Note: the PDK is modified. The flow below ran on IHP SG13G2 with a modified .lib file, in which the cells' delays, pin capacitances and power were randomly rescaled. The results are therefore not those of the original IHP SG13G2. The other PDK files (.lef, .gds, wire RC) are unchanged.

File: config.mk
export PLATFORM = ihp-sg13g2
export DESIGN_NAME = green_ins_encoder
export DESIGN_NICKNAME = d
export VERILOG_FILES = /design/src/rtl/green_ins_encoder.sv
export SDC_FILE = /design/constraint.sdc
export NUM_CORES = 1
export LEC_CHECK = 0
export ABC_AREA = 1
export ABC_CLOCK_PERIOD_IN_PS = 1500
export BUFFER_PORTS_ARGS = -buffer_cell sg13g2_buf_4
export CAP_MARGIN = 15
export CORE_MARGIN = 17
export CORE_UTILIZATION = 37
export CTS_CLUSTER_DIAMETER = 30
export DETAILED_ROUTE_END_ITERATION = 8
export LIB_FILES = /design/modified/sg13g2_stdcell_typ_1p20V_25C.lib
export PLACE_DENSITY = 0.58
export SLEW_MARGIN = 20
export SYNTH_ARGS = -nofsm -noshare
export SYNTH_HDL_FRONTEND = slang
export SYNTH_SLANG_ARGS = --single-unit
export TNS_END_PERCENT = 30
File: constraint.sdc
create_clock -name clk -period 1.5 [get_ports clk]
set_clock_uncertainty 0.2 [all_clocks]
set_input_delay 0.075 -clock clk [delete_from_list [all_inputs] [get_ports clk]]
set_output_delay 0.075 -clock clk [all_outputs]
set_load 0.05 [all_outputs]
File: src/rtl/green_ins_encoder.sv
// ---------------------------------------------------------------------------
// green_ins_encoder
//
// Instruction encoder/issuer for the green circuit. Abstract commands
// (LD/ST/INC/BR, register select, 11-bit immediate) are accepted over a
// valid/ready handshake. Each one is packed into a 16-bit instruction word
// and buffered in a small show-ahead FIFO. The head of the FIFO is issued to
// the green decoder.
//
// After a BR is consumed downstream, the issuer stalls for BR_SHADOW cycles.
// If br_taken is seen during that shadow, every queued word is flushed.
//
// Word format: ins[15:12] = {2'b00, op}, ins[11] = rsel, ins[10:0] = imm.
// Whenever ins_valid is low, ins carries the NOP word 16'hF000.
//
// Parameters:
//   DEPTH      FIFO entries (power of two, 2..16)
//   BR_SHADOW  stall cycles after a BR issues (1..15)
//
// Ports:
//   clk         system clock, rising edge
//   rst_n       asynchronous active-low reset
//   cmd_valid   command present
//   cmd_ready   command accepted when cmd_valid && cmd_ready
//   cmd_op      0=LD 1=ST 2=INC 3=BR
//   cmd_rsel    0=register A, 1=register B
//   cmd_imm     immediate / branch offset
//   ins         encoded instruction word (head of FIFO, or NOP)
//   ins_valid   ins holds a real instruction
//   ins_ready   downstream consumes ins when ins_valid && ins_ready
//   br_taken    branch resolution, only looked at in BR_WAIT
//   busy        FIFO non-empty or not in RUN
//   issued_cnt  (GREEN_ENC_STATS_EN only) saturating count of issued words
//   flush_cnt   (GREEN_ENC_STATS_EN only) saturating count of flush cycles
//
// Optional feature macro: GREEN_ENC_STATS_EN. This macro adds the
// statistics outputs and the counters behind them.
//
// States:
//   RUN     | normal issue; head of FIFO is presented on ins
//   BR_WAIT | branch shadow; issue stalled, shadow counter running
// ---------------------------------------------------------------------------
module green_ins_encoder #(
  parameter int unsigned DEPTH     = 4,
  parameter int unsigned BR_SHADOW = 2
) (
  input  logic        clk,
  input  logic        rst_n,
  input  logic        cmd_valid,
  output logic        cmd_ready,
  input  logic [1:0]  cmd_op,
  input  logic        cmd_rsel,
  input  logic [10:0] cmd_imm,
  output logic [15:0] ins,
  output logic        ins_valid,
  input  logic        ins_ready,
  input  logic        br_taken,
`ifdef GREEN_ENC_STATS_EN
  output logic [15:0] issued_cnt,
  output logic [7:0]  flush_cnt,
`endif
  output logic        busy
);

  localparam int unsigned AW = $clog2(DEPTH);
  localparam int unsigned CW = $clog2(DEPTH) + 1;
  localparam logic [15:0] NOP_WORD = 16'hF000;
  localparam logic [3:0]  BR_OPC   = 4'b0011;

  typedef enum logic {
    RUN     = 1'b0,
    BR_WAIT = 1'b1
  } state_t;

  logic [15:0]   mem [DEPTH];
  logic [AW-1:0] wr_ptr;
  logic [AW-1:0] rd_ptr;
  logic [CW-1:0] count;
  state_t        state;
  logic [3:0]    shadow_cnt;

  logic          empty;
  logic          full;
  logic          flush;
  logic          push;
  logic          pop;
  logic [15:0]   head;
  logic [15:0]   new_word;

  assign empty    = (count == '0);
  assign full     = (count == CW'(DEPTH));
  assign flush    = (state == BR_WAIT) && br_taken;
  assign head     = mem[rd_ptr];
  assign new_word = {2'b00, cmd_op, cmd_rsel, cmd_imm};

  // A pop in the same cycle never frees space for a push: cmd_ready looks
  // only at the registered fill level.
  assign cmd_ready = !full && !flush;
  assign ins_valid = !empty && (state == RUN);
  assign ins       = ins_valid ? head : NOP_WORD;
  assign busy      = !empty || (state != RUN);

  assign push = cmd_valid && cmd_ready;
  assign pop  = ins_valid && ins_ready;

  // Storage needs no reset: an entry is only read after it has been written.
  always_ff @(posedge clk) begin
    if (push) begin
      mem[wr_ptr] <= new_word;
    end
  end

  always_ff @(posedge clk or negedge rst_n) begin
    if (!rst_n) begin
      wr_ptr     <= '0;
      rd_ptr     <= '0;
      count      <= '0;
      state      <= RUN;
      shadow_cnt <= '0;
    end else if (flush) begin
      // A taken branch discards everything queued behind it.
      wr_ptr     <= '0;
      rd_ptr     <= '0;
      count      <= '0;
      state      <= RUN;
      shadow_cnt <= '0;
    end else begin
      // DEPTH is a power of two, so the pointers wrap by natural overflow.
      if (push) begin
        wr_ptr <= wr_ptr + AW'(1);
      end
      if (pop) begin
        rd_ptr <= rd_ptr + AW'(1);
      end

      case ({push, pop})
        2'b10:   count <= count + CW'(1);
        2'b01:   count <= count - CW'(1);
        default: count <= count;
      endcase

      case (state)
        RUN: begin
          if (pop && (head[15:12] == BR_OPC)) begin
            state      <= BR_WAIT;
            shadow_cnt <= 4'(BR_SHADOW);
          end
        end
        BR_WAIT: begin
          // Counting "<= 1" also guards against a zero load.
          if (shadow_cnt <= 4'd1) begin
            state      <= RUN;
            shadow_cnt <= '0;
          end else begin
            shadow_cnt <= shadow_cnt - 4'd1;
          end
        end
        default: begin
          state      <= RUN;
          shadow_cnt <= '0;
        end
      endcase
    end
  end

`ifdef GREEN_ENC_STATS_EN
  always_ff @(posedge clk or negedge rst_n) begin
    if (!rst_n) begin
      issued_cnt <= '0;
      flush_cnt  <= '0;
    end else begin
      if (pop && (issued_cnt != 16'hFFFF)) begin
        issued_cnt <= issued_cnt + 16'd1;
      end
      if (flush && (flush_cnt != 8'hFF)) begin
        flush_cnt <= flush_cnt + 8'd1;
      end
    end
  end
`endif

endmodule

File: ihp-sg13g2_excerpts/config.mk
# From ihp-sg13g2/config.mk (excerpt)
# A value set with ?= is a default, which the design's own settings replace.
export DONT_USE_CELLS += \
sg13g2_lgcp_1 \
sg13g2_sighold \
sg13g2_slgcp_1 \
sg13g2_dfrbp_2
export MIN_ROUTING_LAYER    ?= Metal2
export MAX_ROUTING_LAYER    ?= Metal5
File: ihp-sg13g2_excerpts/tech.lef
# From ihp-sg13g2/lef/sg13g2_tech.lef (excerpt)
LAYER Metal2
  TYPE ROUTING ;
  DIRECTION VERTICAL ;
  PITCH 0.48 ;
  WIDTH 0.20 ;
END Metal2
LAYER Metal3
  TYPE ROUTING ;
  DIRECTION HORIZONTAL ;
  PITCH 0.42 ;
  WIDTH 0.20 ;
END Metal3
LAYER Metal4
  TYPE ROUTING ;
  DIRECTION VERTICAL ;
  PITCH 0.48 ;
  WIDTH 0.20 ;
END Metal4
LAYER Metal5
  TYPE ROUTING ;
  DIRECTION HORIZONTAL ;
  PITCH 0.42 ;
  WIDTH 0.20 ;
END Metal5
# From ihp-sg13g2/lef/sg13g2_stdcell.lef (excerpt)
SITE CoreSite
  CLASS CORE ;
  SIZE 0.48 BY 3.78 ;
END CoreSite
File: ihp-sg13g2_excerpts/setRC.tcl
# From ihp-sg13g2/setRC.tcl (excerpt)
# Resistance in kohm and capacitance in pF, per um of wire. Final timing uses extracted values instead.
set_layer_rc -layer Metal2 -resistance 2.53519E-03 -capacitance 1.69121E-04
set_layer_rc -layer Metal3 -resistance 1.54329E-03 -capacitance 1.82832E-04
set_layer_rc -layer Metal4 -resistance 6.31424E-04 -capacitance 1.66454E-04
set_layer_rc -layer Metal5 -resistance 6.84051E-04 -capacitance 8.57431E-05
set_wire_rc -signal -resistance 2.07259E-03 -capacitance 1.73072E-04
set_wire_rc -clock -resistance 2.48603E-03 -capacitance 1.44812E-04
File: ihp-sg13g2_excerpts/modified/cells.lib
/* modified .lib: these are not the original PDK's values */
/* Excerpt of the modified library that the flow read. It holds, for a selection of cell families,
   the type with the most total area after synthesis of the first run. It also covers part of the
   worst setup path after layout of the first run. Some of that path's arcs have their delay table,
   with only the index points near the path's slews and loads. Of an arc's conditions, only those
   that set its delay on the path are kept. The other tables are samples, cut to their first index
   points. Other cells, attributes and tables are omitted. */
/* /design/modified/sg13g2_stdcell_typ_1p20V_25C.lib (modified) */
library (sg13g2_stdcell_typ_1p20V_25C) {
  delay_model : table_lookup;
  capacitive_load_unit (1,pf);
  leakage_power_unit : "1pW";
  time_unit : "1ns";
  voltage_unit : "1V";
  nom_voltage : 1.2;
  power_lut_template (POWER_7x7ds1) {
    variable_1 : input_transition_time;
    variable_2 : total_output_net_capacitance;
  }
  lu_table_template (TIMING_DELAY_7x7ds1) {
    variable_1 : input_net_transition;
    variable_2 : total_output_net_capacitance;
  }
  power_lut_template (passive_POWER_7x1ds1) {
    variable_1 : input_transition_time;
  }
  cell (sg13g2_a21oi_1) {
    area : 9.072;
    cell_leakage_power : 175.15;
    pin (Y) {
      direction : "output";
      function : "!((A1*A2)+B1)";
      max_capacitance : 0.3;
    }
    pin (A1) {
      direction : "input";
      capacitance : 0.00247141;
      rise_capacitance : 0.00244845;
      fall_capacitance : 0.00249437;
    }
    pin (A2) {
      direction : "input";
      capacitance : 0.00250058;
      rise_capacitance : 0.00253857;
      fall_capacitance : 0.00246259;
    }
    pin (B1) {
      direction : "input";
      capacitance : 0.0023602;
      rise_capacitance : 0.00241802;
      fall_capacitance : 0.00230239;
    }
  }
  cell (sg13g2_a21oi_2) {
    area : 14.5152;
    pin (Y) {
      direction : "output";
      function : "!((A1*A2)+B1)";
      max_capacitance : 0.6;
      timing () {
        related_pin : "A2";
        timing_sense : negative_unate;
        timing_type : combinational;
        cell_rise (TIMING_DELAY_7x7ds1) {
          index_1 ("0.0186, 0.0966");
          index_2 ("0.001, 0.0468, 0.078");
          values ( \
            "0.0642542, 0.234011, 0.347827", \
            "0.0989712, 0.275759, 0.389734" \
          );
        }
      }
    }
    pin (A1) {
      direction : "input";
      capacitance : 0.00476669;
      rise_capacitance : 0.00472165;
      fall_capacitance : 0.00481173;
    }
    pin (A2) {
      direction : "input";
      capacitance : 0.00498583;
      rise_capacitance : 0.00506052;
      fall_capacitance : 0.00491114;
    }
    pin (B1) {
      direction : "input";
      capacitance : 0.00462489;
      rise_capacitance : 0.00474095;
      fall_capacitance : 0.00450882;
    }
  }
  cell (sg13g2_and3_1) {
    area : 12.7008;
    cell_leakage_power : 105.597;
    pin (X) {
      direction : "output";
      function : "(A*B*C)";
      max_capacitance : 0.3;
      timing () {
        related_pin : "A";
        timing_sense : positive_unate;
        timing_type : combinational;
        cell_rise (TIMING_DELAY_7x7ds1) {
          index_1 ("0.0186, 0.0966");
          index_2 ("0.001, 0.0234");
          values ( \
            "0.0773143, 0.142337", \
            "0.104662, 0.170123" \
          );
        }
      }
    }
    pin (A) {
      direction : "input";
      capacitance : 0.00218072;
      rise_capacitance : 0.0021746;
      fall_capacitance : 0.00218683;
    }
    pin (B) {
      direction : "input";
      capacitance : 0.00216239;
      rise_capacitance : 0.00219862;
      fall_capacitance : 0.00212617;
    }
    pin (C) {
      direction : "input";
      capacitance : 0.00216933;
      rise_capacitance : 0.00221588;
      fall_capacitance : 0.00212278;
    }
  }
  cell (sg13g2_buf_16) {
    area : 45.36;
    pin (X) {
      direction : "output";
      function : "A";
      max_capacitance : 4.8;
      timing () {
        related_pin : "A";
        timing_sense : positive_unate;
        timing_type : combinational;
        cell_fall (TIMING_DELAY_7x7ds1) {
          index_1 ("0.0186, 0.0966");
          index_2 ("0.001, 0.3744");
          values ( \
            "0.0713289, 0.146403", \
            "0.113177, 0.189713" \
          );
        }
      }
    }
    pin (A) {
      direction : "input";
      capacitance : 0.0129579;
      rise_capacitance : 0.0131752;
      fall_capacitance : 0.0127406;
    }
  }
  cell (sg13g2_buf_4) {
    area : 14.5152;
    cell_leakage_power : 344.101;
    pin (X) {
      direction : "output";
      function : "A";
      max_capacitance : 1.2;
    }
    pin (A) {
      direction : "input";
      capacitance : 0.00281363;
      rise_capacitance : 0.00293299;
      fall_capacitance : 0.00269428;
    }
  }
  cell (sg13g2_dfrbpq_1) {
    area : 48.9888;
    cell_leakage_power : 454.359;
    pin (Q) {
      direction : "output";
      function : "IQ";
      max_capacitance : 0.3;
    }
    pin (CLK) {
      direction : "input";
      capacitance : 0.00202187;
      rise_capacitance : 0.00216763;
      fall_capacitance : 0.00185181;
      internal_power () {
        rise_power (passive_POWER_7x1ds1) {
          index_1 ("0.0186, 0.0966");
          values ( \
            "0.013919, 0.0134322" \
          );
        }
      }
    }
    pin (D) {
      direction : "input";
      capacitance : 0.00103632;
      rise_capacitance : 0.00102896;
      fall_capacitance : 0.0010437;
    }
    pin (RESET_B) {
      direction : "input";
      capacitance : 0.00371326;
      rise_capacitance : 0.00372051;
      fall_capacitance : 0.00370722;
    }
    ff (IQ,IQN) {
      clear : "RESET_B'";
      clocked_on : "CLK";
      next_state : "D";
    }
  }
  cell (sg13g2_dfrbpq_2) {
    area : 50.8032;
    pin (Q) {
      direction : "output";
      function : "IQ";
      max_capacitance : 0.6;
      timing () {
        related_pin : "CLK";
        timing_sense : non_unate;
        timing_type : rising_edge;
        cell_rise (TIMING_DELAY_7x7ds1) {
          index_1 ("0.0186, 0.0966");
          index_2 ("0.001, 0.0468");
          values ( \
            "0.132308, 0.189004", \
            "0.161972, 0.21866" \
          );
        }
      }
    }
    pin (CLK) {
      direction : "input";
      capacitance : 0.00202871;
      rise_capacitance : 0.00217472;
      fall_capacitance : 0.00185837;
    }
    pin (D) {
      direction : "input";
      capacitance : 0.00103899;
      rise_capacitance : 0.00103173;
      fall_capacitance : 0.00104627;
    }
    pin (RESET_B) {
      direction : "input";
      capacitance : 0.00374543;
      rise_capacitance : 0.00375299;
      fall_capacitance : 0.00373913;
    }
    ff (IQ,IQN) {
      clear : "RESET_B'";
      clocked_on : "CLK";
      next_state : "D";
    }
  }
  cell (sg13g2_inv_1) {
    area : 5.4432;
    cell_leakage_power : 81.2741;
    pin (Y) {
      direction : "output";
      function : "!(A)";
      max_capacitance : 0.3;
    }
    pin (A) {
      direction : "input";
      capacitance : 0.00260938;
      rise_capacitance : 0.00265647;
      fall_capacitance : 0.0025623;
    }
  }
  cell (sg13g2_inv_4) {
    area : 10.8864;
    pin (Y) {
      direction : "output";
      function : "!(A)";
      max_capacitance : 1.2;
      timing () {
        related_pin : "A";
        timing_sense : negative_unate;
        timing_type : combinational;
        cell_fall (TIMING_DELAY_7x7ds1) {
          index_1 ("0.0186, 0.0966");
          index_2 ("0.001, 0.0936, 0.156");
          values ( \
            "0.0154514, 0.0685086, 0.101596", \
            "0.0303813, 0.111793, 0.147788" \
          );
        }
      }
    }
    pin (A) {
      direction : "input";
      capacitance : 0.0102112;
      rise_capacitance : 0.0103943;
      fall_capacitance : 0.010028;
    }
  }
  cell (sg13g2_nand2_1) {
    area : 7.2576;
    cell_leakage_power : 120.243;
    pin (Y) {
      direction : "output";
      function : "!(A*B)";
      max_capacitance : 0.3;
      timing () {
        related_pin : "A";
        timing_sense : negative_unate;
        timing_type : combinational;
        cell_rise (TIMING_DELAY_7x7ds1) {
          index_1 ("0.0186, 0.0966, 0.174");
          index_2 ("0.001, 0.0234, 0.039");
          values ( \
            "0.0268072, 0.102495, 0.153513", \
            "0.0515726, 0.152825, 0.205663", \
            "0.0639316, 0.192703, 0.251852" \
          );
        }
      }
      internal_power () {
        related_pin : "B";
        rise_power (POWER_7x7ds1) {
          index_1 ("0.0186, 0.0966, 0.174");
          index_2 ("0.001, 0.0234, 0.039");
          values ( \
            "0.0015537, 0.00167122, 0.00165156", \
            "0.00143219, 0.00156279, 0.00156693", \
            "0.00152486, 0.00151367, 0.00154323" \
          );
        }
      }
    }
    pin (A) {
      direction : "input";
      capacitance : 0.0024819;
      rise_capacitance : 0.00251777;
      fall_capacitance : 0.00244603;
    }
    pin (B) {
      direction : "input";
      capacitance : 0.00256118;
      rise_capacitance : 0.00266259;
      fall_capacitance : 0.00245977;
    }
  }
  cell (sg13g2_nor2_1) {
    area : 7.2576;
    cell_leakage_power : 71.3142;
    pin (Y) {
      direction : "output";
      function : "!(A+B)";
      max_capacitance : 0.3;
      timing () {
        related_pin : "A";
        timing_sense : negative_unate;
        timing_type : combinational;
        cell_rise (TIMING_DELAY_7x7ds1) {
          index_1 ("0.0186, 0.0966");
          index_2 ("0.001, 0.0234");
          values ( \
            "0.0616634, 0.254188", \
            "0.0964476, 0.299939" \
          );
        }
      }
    }
    pin (A) {
      direction : "input";
      capacitance : 0.00240214;
      rise_capacitance : 0.00237962;
      fall_capacitance : 0.00242465;
    }
    pin (B) {
      direction : "input";
      capacitance : 0.00230606;
      rise_capacitance : 0.00236429;
      fall_capacitance : 0.00224782;
    }
  }
  cell (sg13g2_o21ai_1) {
    area : 9.072;
    cell_leakage_power : 94.98;
    pin (Y) {
      direction : "output";
      function : "!((A1+A2)*B1)";
      max_capacitance : 0.3;
      timing () {
        related_pin : "B1";
        timing_sense : negative_unate;
        timing_type : combinational;
        when : "(!A1 * A2)";
        cell_fall (TIMING_DELAY_7x7ds1) {
          index_1 ("0.0186, 0.0966");
          index_2 ("0.001, 0.0234");
          values ( \
            "0.0421348, 0.173081", \
            "0.0708198, 0.227569" \
          );
        }
      }
      internal_power () {
        related_pin : "B1";
        rise_power (POWER_7x7ds1) {
          index_1 ("0.0186, 0.0966");
          index_2 ("0.001, 0.0234");
          values ( \
            "0.00198506, 0.00258703", \
            "0.00180529, 0.00231037" \
          );
        }
      }
    }
    pin (A1) {
      direction : "input";
      capacitance : 0.00293325;
      rise_capacitance : 0.00301384;
      fall_capacitance : 0.00285266;
    }
    pin (A2) {
      direction : "input";
      capacitance : 0.00290632;
      rise_capacitance : 0.00306896;
      fall_capacitance : 0.00274368;
    }
    pin (B1) {
      direction : "input";
      capacitance : 0.00279238;
      rise_capacitance : 0.00287067;
      fall_capacitance : 0.00271409;
    }
  }
  cell (sg13g2_tiehi) {
    area : 7.2576;
    cell_leakage_power : 43.5496;
    pin (L_HI) {
      direction : "output";
      function : "1";
    }
  }
  cell (sg13g2_xnor2_1) {
    area : 14.5152;
    cell_leakage_power : 177.238;
    pin (Y) {
      direction : "output";
      function : "!(A^B)";
      max_capacitance : 0.3;
      timing () {
        related_pin : "A";
        timing_sense : non_unate;
        timing_type : combinational;
        cell_rise (TIMING_DELAY_7x7ds1) {
          index_1 ("0.0186, 0.0966, 0.174");
          index_2 ("0.001, 0.0234, 0.039");
          values ( \
            "0.056028, 0.192007, 0.284637", \
            "0.0843959, 0.22514, 0.318145", \
            "0.102019, 0.253758, 0.347566" \
          );
        }
      }
    }
    pin (A) {
      direction : "input";
      capacitance : 0.00432878;
      rise_capacitance : 0.00435433;
      fall_capacitance : 0.00430322;
    }
    pin (B) {
      direction : "input";
      capacitance : 0.003918;
      rise_capacitance : 0.0039344;
      fall_capacitance : 0.0039016;
    }
  }
}
The following results are with the modified .lib, not the original.
# Cells and area after synthesis of the first run, for the excerpt's cell types

Cells by type:

| cell                          | number | total area (um^2) |
|---|---|---|
| dfrbpq_1                      | 68     | 3,331.2 |
| o21ai_1                       | 74     | 671.3 |
| nand2_1                       | 79     | 573.4 |
| a21oi_1                       | 36     | 326.6 |
| inv_1                         | 41     | 223.2 |
| buf_4                         | 10     | 145.2 |
| and3_1                        | 5      | 63.5 |
| nor2_1                        | 6      | 43.5 |
| xnor2_1                       | 1      | 14.5 |
| tiehi                         | 1      | 7.3 |
| types not in the excerpt (11) | 72     | 660.4 |
| total                         | 393    | 6,060.1 |

# Worst setup path after layout of the first run, arc by arc

With extracted wires. A load is pins plus wire; the timer also models wire resistance, so a delay can differ from the table's value at that load.

Path type: flip-flop to output port
Clock arrival at the launching flip-flop: 0.3431 ns

Arc by arc:

| cell     | timing arc | edges      | input wire delay (ns) | input slew (ns) | load capacitance (pF) | arc delay (ns) |
|---|---|---|---|---|---|---|
| dfrbpq_2 | CLK->Q     | rise->rise | 0.0000                | 0.0344          | 0.0306                | 0.1748 |
| inv_4    | A->Y       | rise->fall | 0.0003                | 0.0577          | 0.0286                | 0.0428 |
| buf_8    | A->X       | fall->fall | 0.0003                | 0.0320          | 0.0348                | 0.0917 |
| buf_16   | A->X       | fall->fall | 0.0005                | 0.0317          | 0.0340                | 0.0849 |
| a21oi_2  | A1->Y      | fall->rise | 0.0004                | 0.0255          | 0.0061                | 0.0758 |
| o21ai_1  | B1->Y      | rise->fall | 0.0001                | 0.0707          | 0.0071                | 0.1014 |
| a21oi_2  | A2->Y      | fall->rise | 0.0001                | 0.0817          | 0.0102                | 0.1276 |
| buf_8    | A->X       | rise->rise | 0.0002                | 0.0895          | 0.0524                | 0.1247 |

Arrival: 1.1694 ns
Data required time: 1.2250 ns
Setup slack: 0.0556 ns

The following results are with the modified .lib, not the original.
==> impl_metrics.tcl, run 1 <==
set metrics [dict create \
    initial_core_util_pct 38.0 \
    grt_overflow 0 \
    fin_cells 561 \
    syn_area_um2 6060 \
    cts_htree_levels 4 \
    crit_fanout 7 \
    busiest_layer "Metal2" \
    port_buffers 37 \
    ant_nets 0 \
    grt_pass1_vias 3111 \
    wl_metal3_um 5000 \
    critPathKind "flip-flop to output pin" \
    synth_top_area_share_pct 55.0 \
    violations "max-fanout violations" \
    hold_viol 0 \
    avgSynthCellArea_um2 15.4 \
    placementRows 33 \
    ys_seq_elements 68 \
    post-route-util_pct 52.7 \
    numCtsBuffers 17 \
    status "complete, but fails checks" \
    wl_metal4_um 111 \
    grt_pass1_wl_um 18600 \
    grt_usage_pct 6.21 \
    syn_to_final_growth_pct 38.5 \
    worstSetupEndpointType "output pin" \
    fmax_mhz 692 \
    metal3_usage_pct 9.98 \
    path_cells "inv_4 > buf_8 > buf_16 > a21oi_2 > o21ai_1 > a21oi_2 > buf_8" \
    cpPeakStageDelay_ns 0.17 \
    die_y_um 162 \
    clkTransAtPathRegs_ns 0.03 \
    dr.first_iter.drc_count 104 \
    holdWs_ns 0.0243 \
    ys_seq_area_share_pct 55.0 \
    drive_above_1_share_pct 21.9 \
    synth_warnings 1 \
    firstDrtPassIters 4 \
    grt_max_degree 17 \
    setup_viol 0 \
    via_count 2974 \
    synth_cell_types 21 \
    cp.required_ns 1.22 \
    dp.cells 507 \
    final_common_cell "nand2_1" \
    metal4_usage_pct 0 \
    maxSlewHeadroom_pct 92.3 \
    post_drt_wl_per_cell_um 20.3 \
    peakVddDrop_v 0.00955 \
    synth_area_leaders "dfrbpq_1 (55%), o21ai_1 (11%), nand2_1 (9.5%), a21oi_1 (5.4%), nand2b_1 (3.9%)" \
    drc 0 \
    final_cell_mix "nand2_1 (79), o21ai_1 (74), dfrbpq_1 (66)" \
    grtUsagemetal2_pct 15.5 \
    critPathArrivalTime_ns 1.17 \
    worst_slack_ns 0.0556 \
    cts_num_sinks 68 \
    gp_congestion 0.470 \
    dpl.hpwl_um 8490 \
    die-area_um2 26200 \
    yosys.area.top_type "dfrbpq_1" \
    place_ws_ns 0.112 \
    period_needed_ns 1.44 \
    wl_metal2_um 6280 \
    final_nets 570 \
    ios 38 \
    insertion_delay_ns 0.34 \
    p_total_mw 9.36 \
    drv_slew 0 \
    die_w_um 162 \
    netlist_instances 393 \
    cts_root_buf "buf_4" \
    power.leakage_nw 429 \
    min_period_over_period_pct 96.3 \
    cts_tree "done" \
    cp-start-kind "flip-flop" \
    num_antenna_cells 0 \
    via_per_inst 5.30 \
    clock_path_buffers 2 \
    power.density_nw_per_um2 1120 \
    coreArea_um2 15900 \
    holdCritPathClass "flip-flop to flip-flop" \
    rsz0062_at_grt "true" \
    worstMarginPinSlew_ns 0.194 \
    antenna_found_initial 0 \
    tapCellCount 0 \
    maxCapViolCount 0 \
    totalWireLength_um 11400 \
    crit_slowest_cell "dfrbpq_2" \
    drv_fanout 1 \
]
worst max-delay path, delay by kind of cell (launching register included):
kind,cells,cell delay [ns]
buf+inv,4,0.33
compound gates,3,0.31
flops,1,0.17
worst paths after layout:
path | from | to | slack (ns) | cells after the start
max | rd_ptr[0]$_DFFE_PN0P_ | ins[6] | 0.06 | 7
min reg2reg | shadow_cnt[3]$_DFFE_PN0P_ | shadow_cnt[3]$_DFFE_PN0P_ | 0.02 | 2
min in group asynchronous | rst_n | state$_DFF_PN0_ | 0.13 | 2
max reg2reg | count[1]$_DFFE_PN0P_ | count[1]$_DFFE_PN0P_ | 0.14 | 8
max in group asynchronous | rst_n | count[0]$_DFFE_PN0P_ | 0.72 | 3
min | shadow_cnt[3]$_DFFE_PN0P_ | shadow_cnt[3]$_DFFE_PN0P_ | 0.02 | 2
metal layers:
layer,part of all wire [%],vias to the layer above
Metal1,-,1600
Metal2,55,1337
Metal3,44,37
Metal4,0.97,0
Metal5,0,-
synth_stat cells:
cell and count:
nand2_1 79, o21ai_1 74, dfrbpq_1 68, inv_1 41, a21oi_1 36, nand2b_1 26
nand3_1 25, buf_4 10, buf_1 7, nor2_1 6, and3_1 5, buf_2 4
inv_2 4, a22oi_1 1, and2_1 1, buf_8 1, nand2_2 1, nand3b_1 1
tiehi 1, xnor2_1 1, xor2_1 1
where the power goes:
group          internal [mW]  switching, mW  total [mW]
sequential              4.50          0.269        4.77
clock                  0.695          0.436        1.13
combinational           1.49           1.98        3.47
cell type report:
cell class	count	area (um2)
fillers	946	7540
clock buffers	29	501
repair buffers	106	1570
inverters	45	263
multi-input cells	257	2320
flip-flops and latches	68	3330
tie cells	56	406
what timing repair did:
item | 4_1_cts | 5_1_grt
pin swaps | 3 | 8
setup buffers | 1 | 6
gates resized for setup | 34 | 31
hold buffers | 18 | 0
hold endpoints to repair | 78 | 0
endpoints found under the setup margin | 14 | 30
flip-flops by register name, summed over array words and instances (netlist names):
name and flops:
mem 56, shadow_cnt 4, count 3, rd_ptr 2
wr_ptr 2, state 1
per-stage QoR:
step	cell area, um2	TNS, ns
CTS	8120	0
floorplan	6520	0
detailed placement	7130	0
finish	8390	0
global route	8390	-0.145
global placement	7130	0
logic make-up after synthesis:
kind of cell | Yosys count | share of synthesized area (%)
AO/OA/AOI/OAI | 111 | 16.6
XOR/XNOR | 2 | 0.479
buffers and inverters | 67 | 8.38
flip-flops | 68 | 55.0
other | 1 | 0.120
AND/OR/NAND/NOR | 144 | 19.4
Note: power is estimated with default switching activity, not from simulation.
==> inputs of run 2 (changes only) <==
--- a/config.mk
+++ b/config.mk
@@ -7,14 +7,14 @@
 export LEC_CHECK = 0
 export ABC_AREA = 1
 export ABC_CLOCK_PERIOD_IN_PS = 1500
-export BUFFER_PORTS_ARGS = -buffer_cell sg13g2_buf_4
 export CAP_MARGIN = 15
 export CORE_MARGIN = 17
 export CORE_UTILIZATION = 37
 export CTS_CLUSTER_DIAMETER = 30
 export DETAILED_ROUTE_END_ITERATION = 8
+export DONT_BUFFER_PORTS = 1
 export LIB_FILES = /design/modified/sg13g2_stdcell_typ_1p20V_25C.lib
-export PLACE_DENSITY = 0.58
+export PLACE_DENSITY = 0.55
 export SLEW_MARGIN = 20
 export SYNTH_ARGS = -nofsm -noshare
 export SYNTH_HDL_FRONTEND = slang
==> constraint.sdc (replaced) <==
create_clock -name clk -period 1.5 [get_ports clk]
set_clock_uncertainty 0.2 [all_clocks]
set_input_delay 0.075 -clock clk [delete_from_list [all_inputs] [get_ports clk]]
set_output_delay 0.075 -clock clk [all_outputs]
set_load 0.02 [all_outputs]
The following results are with the modified .lib, not the original.
==> run 2 against run 1 <==
Against the previous run:
- the run still ends with max-fanout violations unresolved
- worst hold slack improved by 0.0044 ns
- cell area decreased by 5.8%
- cell count decreased by 4.1%
- die area unchanged
- critical endpoint is now ins[12]
==> impl_metrics.tcl, run 2 (synthesis results as in run 1) <==
set metrics [dict create \
    clock_path_buffers 2 \
    die_w_um 162 \
    drv_fanout 1 \
    dr.first_iter.drc_count 117 \
    cellInternalPower_mw 6.37 \
    crit_slowest_cell "nand2b_1" \
    maxCapViolCount 0 \
    r2r.worst_path.cells 7 \
    r2r-start "count[1]$_DFFE_PN0P_" \
    totalWireLength_um 10900 \
    crit_fanout 3 \
    wl_metal2_um 5830 \
    rsz0062_at_grt "true" \
    ios 38 \
    pwr-share-clk_pct 13.3 \
    hold_viol 0 \
    port_buffers 0 \
    largestRegisters "mem (56), shadow_cnt (4), count (3)" \
    p_total_mw 8.50 \
    grt_max_degree 17 \
    cp.required_ns 1.22 \
    final_cell_mix "nand2_1 (78), o21ai_1 (74), dfrbpq_1 (66)" \
    via_count 2847 \
    r2r-end "mem[3][10]$_DFFE_PP_" \
    metal3_usage_pct 10.1 \
    dpl.hpwl_um 7810 \
    busiest_layer "Metal2" \
    switching_power_mw 2.14 \
    die_y_um 162 \
    grt_overflow 0 \
    critPathArrivalTime_ns 1.21 \
    grtUsagemetal2_pct 13.8 \
    ant_nets 0 \
    cts_tree "done" \
    firstDrtPassIters 4 \
    hold_depth 2 \
    cts_root_buf "buf_4" \
    holdCritPathClass "flip-flop to flip-flop" \
    antenna_found_initial 0 \
    hp-start "shadow_cnt[3]$_DFFE_PN0P_" \
    power.leakage_nw 443 \
    wl_metal4_um 177 \
    p_comb_share_pct 30.7 \
    placementRows 33 \
    setup_viol 0 \
    worstSetupEndpointType "output pin" \
    grt_pass1_wl_um 17500 \
    cp-start-kind "flip-flop" \
    syn_to_final_growth_pct 30.4 \
    largest_register "mem" \
    whs_endpoint "shadow_cnt[3]$_DFFE_PN0P_" \
    post_drt_wl_per_cell_um 20.2 \
    num_antenna_cells 0 \
    grt_pass1_vias 3006 \
    maxSlewHeadroom_pct 88.9 \
    status "complete, but fails checks" \
    insertion_delay_ns 0.34 \
    min_period_over_period_pct 99.3 \
    cts_num_sinks 68 \
    peakVddDrop_v 0.0217 \
    pwr-share-seq_pct 56.0 \
    period_needed_ns 1.49 \
    fmax_mhz 672 \
    drv_slew 0 \
    cts_htree_levels 4 \
    final_nets 547 \
    gp_congestion 0.471 \
    final_common_cell "nand2_1" \
    path_cells "nor2_2 > a21oi_2 > buf_1 > buf_1 > nand2b_1" \
    fin_setup_tns_ns 0 \
    drive_above_1_share_pct 16.9 \
    clkTransAtPathRegs_ns 0.04 \
    die-area_um2 26200 \
    largest_reg_flops 56 \
    drc 0 \
    power.density_nw_per_um2 1080 \
    violations "max-fanout violations" \
    cpPeakStageDelay_ns 0.22 \
    wl_metal3_um 4850 \
    initial_core_util_pct 38.0 \
    worstMarginPinSlew_ns 0.277 \
    tapCellCount 0 \
    coreArea_um2 15900 \
    numCtsBuffers 17 \
    rrSetupSlack_ns 0.14 \
    critPathKind "flip-flop to output pin" \
    cp_common_cell "buf_1" \
    metal4_usage_pct 0.139 \
    via_per_inst 5.29 \
    grt_usage_pct 5.93 \
    switching_share_pct 25.1 \
]
run 2: critical path, delay by kind of cell (launching register included):
family	cells	cell delay [ns]
flip-flops	1	0.17
AO/OA/AOI/OAI	1	0.13
buffers and inverters	2	0.28
AND/OR/NAND/NOR	2	0.29
run 2: per-layer routing:
metal	share of wire, %	up-vias
Metal1	-	1556
Metal2	54	1259
Metal3	45	32
Metal4	1.6	0
Metal5	0	-
run 2: final cells by class:
class | instances | area (um2)
Sequential cell | 68 | 3330
Tie cell | 56 | 406
Multi-Input combinational cell | 257 | 2280
Fill cell | 949 | 8030
Timing Repair Buffer | 83 | 1100
Inverter | 45 | 276
Clock buffer | 29 | 501
run 2: metrics by stage:
| step | hold WS, ns | worst slack (ns) | cells | instance area [um2] | utilization, % |
|---|---|---|---|---|---|
| after CTS | 0.0320 | 0.00432 | 531 | 7530 | 47.3 |
| after detailed placement | -0.0440 | 0.0968 | 481 | 6640 | 41.7 |
| final | 0.0287 | 0.0109 | 538 | 7900 | 49.6 |
| after global placement | -0.0432 | 0.152 | 481 | 6640 | 41.7 |
| after floorplan | -0.0484 | 0.153 | 448 | 6460 | - |
| after global routing | 0.0501 | -0.0757 | 538 | 7900 | 49.6 |
run 2: worst max-delay path by stage:
stage / start / endpoint / cells after the start / slack [ns]
after CTS: rd_ptr[0]$_DFFE_PN0P_ / ins[2] / 7 / 0.004
after detailed placement: count[1]$_DFFE_PN0P_ / mem[2][13]$_DFFE_PP_ / 7 / 0.1
after global routing: count[1]$_DFFE_PN0P_ / ins[13] / 5 / -0.08
after floorplan: count[1]$_DFFE_PN0P_ / ins[10] / 5 / 0.15
final: count[1]$_DFFE_PN0P_ / ins[12] / 5 / 0.01
after global placement: rd_ptr[0]$_DFFE_PN0P_ / ins[7] / 7 / 0.15
run 2: repair_timing:
action | CTS | global route
endpoints found under the setup margin | 14 | 47
pin swaps | 0 | 12
resized for setup | 19 | 39
hold buffers | 18 | 0
setup buffers | 3 | 5
hold endpoints to repair | 80 | 0
run 2: power groups by stage:
stage               clock [mW]  combinational [mW]  sequential [mW]
finish                    1.13                2.61             4.76
global route              1.25                2.96             4.82
CTS                       1.17                2.26             4.76
detailed placement           0                2.13             4.78
global placement             0                2.10             4.77
floorplan                    0                1.57             4.68
==> inputs of run 3 (changes only) <==
--- a/config.mk
+++ b/config.mk
@@ -8,13 +8,15 @@
 export ABC_AREA = 1
 export ABC_CLOCK_PERIOD_IN_PS = 1500
 export CAP_MARGIN = 15
+export CELL_PAD_IN_SITES_DETAIL_PLACEMENT = 0
+export CELL_PAD_IN_SITES_GLOBAL_PLACEMENT = 2
 export CORE_MARGIN = 17
 export CORE_UTILIZATION = 37
 export CTS_CLUSTER_DIAMETER = 30
 export DETAILED_ROUTE_END_ITERATION = 8
 export DONT_BUFFER_PORTS = 1
 export LIB_FILES = /design/modified/sg13g2_stdcell_typ_1p20V_25C.lib
-export PLACE_DENSITY = 0.55
+export PLACE_DENSITY = 0.77
 export SLEW_MARGIN = 20
 export SYNTH_ARGS = -nofsm -noshare
 export SYNTH_HDL_FRONTEND = slang
The following results are with the modified .lib, not the original.
==> run 3 against run 2 <==
Against the previous run:
- power up 0.34%
- the flow still finishes with violations (max-fanout violations)
- sequential cell count is the same
- critical endpoint is now ins[7]
- global-route usage rose by 0.22 points
- sequential power about the same
- largest cell class unchanged
- clock power is essentially flat
- worst hold slack gained 0.0021 ns
- cell count increased by 0.19%
- wire length grew 5.4%
- largest power group unchanged
- count of clock-buffer cells in the layout is the same
==> impl_metrics.tcl, run 3 (synthesis results as in run 1) <==
set metrics [dict create \
    hold_depth 2 \
    status "complete, but fails checks" \
    worstMarginPinSlew_ns 0.247 \
    largest_register "mem" \
    crit_start "rd_ptr[0]$_DFFE_PN0P_" \
    fin_cells 539 \
    port_buffers 0 \
    via_per_inst 5.21 \
    worstSetupEndpointType "output pin" \
    die_y_um 162 \
    cp.required_ns 1.22 \
    setup_viol 0 \
    grt_pass1_vias 2921 \
    maxSlewHeadroom_pct 90.2 \
    gp_congestion 0.468 \
    totalWireLength_um 11500 \
    grt_max_degree 17 \
    peakVddDrop_v 0.0149 \
    power.leakage_nw 437 \
    worst_slack_ns 0.0554 \
    cts_num_sinks 68 \
    initial_core_util_pct 38.0 \
    die-area_um2 26200 \
    critPathArrivalTime_ns 1.17 \
    ios 38 \
    crit_fanout 8 \
    rsz0062_at_grt "true" \
    drv_fanout 1 \
    drive_above_1_share_pct 16.3 \
    critPathCapture "ins[7]" \
    dpl.hpwl_um 8450 \
    antenna_found_initial 0 \
    wl_metal4_um 62 \
    dr.first_iter.drc_count 132 \
    maxCapViolCount 0 \
    final_common_cell "nand2_1" \
    critPathKind "flip-flop to output pin" \
    routed.top_layer "Metal4" \
    grt_usage_pct 6.15 \
    cp-start-kind "flip-flop" \
    final_nets 548 \
    via_count 2806 \
    syn_to_final_growth_pct 30.5 \
    die_w_um 162 \
    fmax_mhz 692 \
    num_antenna_cells 0 \
    coreArea_um2 15900 \
    numCtsBuffers 17 \
    post_drt_wl_per_cell_um 21.3 \
    ant_nets 0 \
    drv_slew 0 \
    r2r-end "shadow_cnt[1]$_DFFE_PN0P_" \
    design_area_um2 7910 \
    power.density_nw_per_um2 1080 \
    drc 0 \
    grt_overflow 0 \
    dpl_cell_area_um2 6630 \
    wl_metal2_um 5990 \
    clock_path_buffers 2 \
    place_ws_ns -0.0277 \
    largestRegisters "mem (56), shadow_cnt (4), count (3)" \
    hold_viol 0 \
    largest_reg_flops 56 \
    rrSetupSlack_ns 0.11 \
    final_cell_mix "nand2_1 (78), o21ai_1 (74), dfrbpq_1 (66)" \
    tapCellCount 0 \
    wl_metal3_um 5410 \
    clkTransAtPathRegs_ns 0.04 \
    cts_root_buf "buf_4" \
    grt_pass1_wl_um 17900 \
    r2r-start "rd_ptr[0]$_DFFE_PN0P_" \
    placementRows 33 \
    cts_htree_levels 4 \
    holdWs_ns 0.0308 \
    r2r.worst_path.cells 10 \
    dp.cells 479 \
    cts_tree "done" \
    period_needed_ns 1.44 \
    min_period_over_period_pct 96.3 \
    violations "max-fanout violations" \
    holdCritPathClass "flip-flop to flip-flop" \
    firstDrtPassIters 4 \
    insertion_delay_ns 0.35 \
]
-- run 3: cell types whose count changed in the layout (fill, tap and decap cells not counted) --
cell      delta
buf_16       -1
inv_1        +1
nand2b_1     -2
a21oi_2      -1
a21oi_1      +1
inv_4        -1
buf_2        -6
buf_8        +2
buf_4        +2
buf_1        +4
nand2b_2     +2
-- run 3: worst min-delay path by stage --
stage / to / slack (ns) / startpoint
after floorplan: count[0]$_DFFE_PN0P_ / -0.05 / rst_n
after global placement: shadow_cnt[0]$_DFFE_PN0P_ / -0.04 / rst_n
after detailed placement: shadow_cnt[0]$_DFFE_PN0P_ / -0.04 / rst_n
after CTS: shadow_cnt[3]$_DFFE_PN0P_ / 0.03 / shadow_cnt[3]$_DFFE_PN0P_
after global routing: shadow_cnt[3]$_DFFE_PN0P_ / 0.06 / shadow_cnt[3]$_DFFE_PN0P_
final: shadow_cnt[3]$_DFFE_PN0P_ / 0.03 / shadow_cnt[3]$_DFFE_PN0P_
-- run 3: critical path, cell delays in order, from the launching register on --
cell      delay, ns
dfrbpq_2       0.18
inv_8          0.04
buf_16         0.09
buf_8          0.08
a21oi_2        0.08
o21ai_1        0.09
a21oi_1        0.13
buf_2          0.14
-- run 3: area by class of cell --
| class | instances | area, um2 |
|---|---|---|
| flip-flops and latches | 68 | 3330 |
| repair buffers | 84 | 1110 |
| fillers | 981 | 8020 |
| inverters | 45 | 270 |
| tie cells | 56 | 406 |
| multi-input cells | 257 | 2290 |
| clock buffers | 29 | 501 |
-- run 3: report_power, final --
part	internal [mW]	total, mW	switching [mW]
clock	0.695	1.14	0.443
combinational	1.18	2.63	1.45
sequential	4.50	4.77	0.270
total	6.37	8.53	2.16
-- run 3: layer usage --
layer | vias up | track usage [%]
Metal2 | 1230 | 14.0
Metal1 | 1566 | -
Metal4 | 0 | 0
Metal5 | - | 0
Metal3 | 10 | 10.9
-- run 3: per-stage QoR --
stage          setup TNS (ns)  utilization [%]  power [mW]
3_5_place_dp          -0.0391             41.6        6.94
5_1_grt               -0.0824             49.6        9.04
6_report                    0             49.6        8.53
4_1_cts               -0.0108             47.3        8.20
2_1_floorplan               0                -        6.25
3_3_place_gp                0             41.6        6.92
-- run 3: timing repair --
item | 4_1_cts | 5_1_grt
gates cloned | 0 | 0
endpoints found under the hold margin | 80 | 0
setup buffers | 5 | 6
hold buffers | 18 | 0
endpoints found under the setup margin | 17 | 34
pin swaps | 1 | 7
resized for setup | 17 | 41
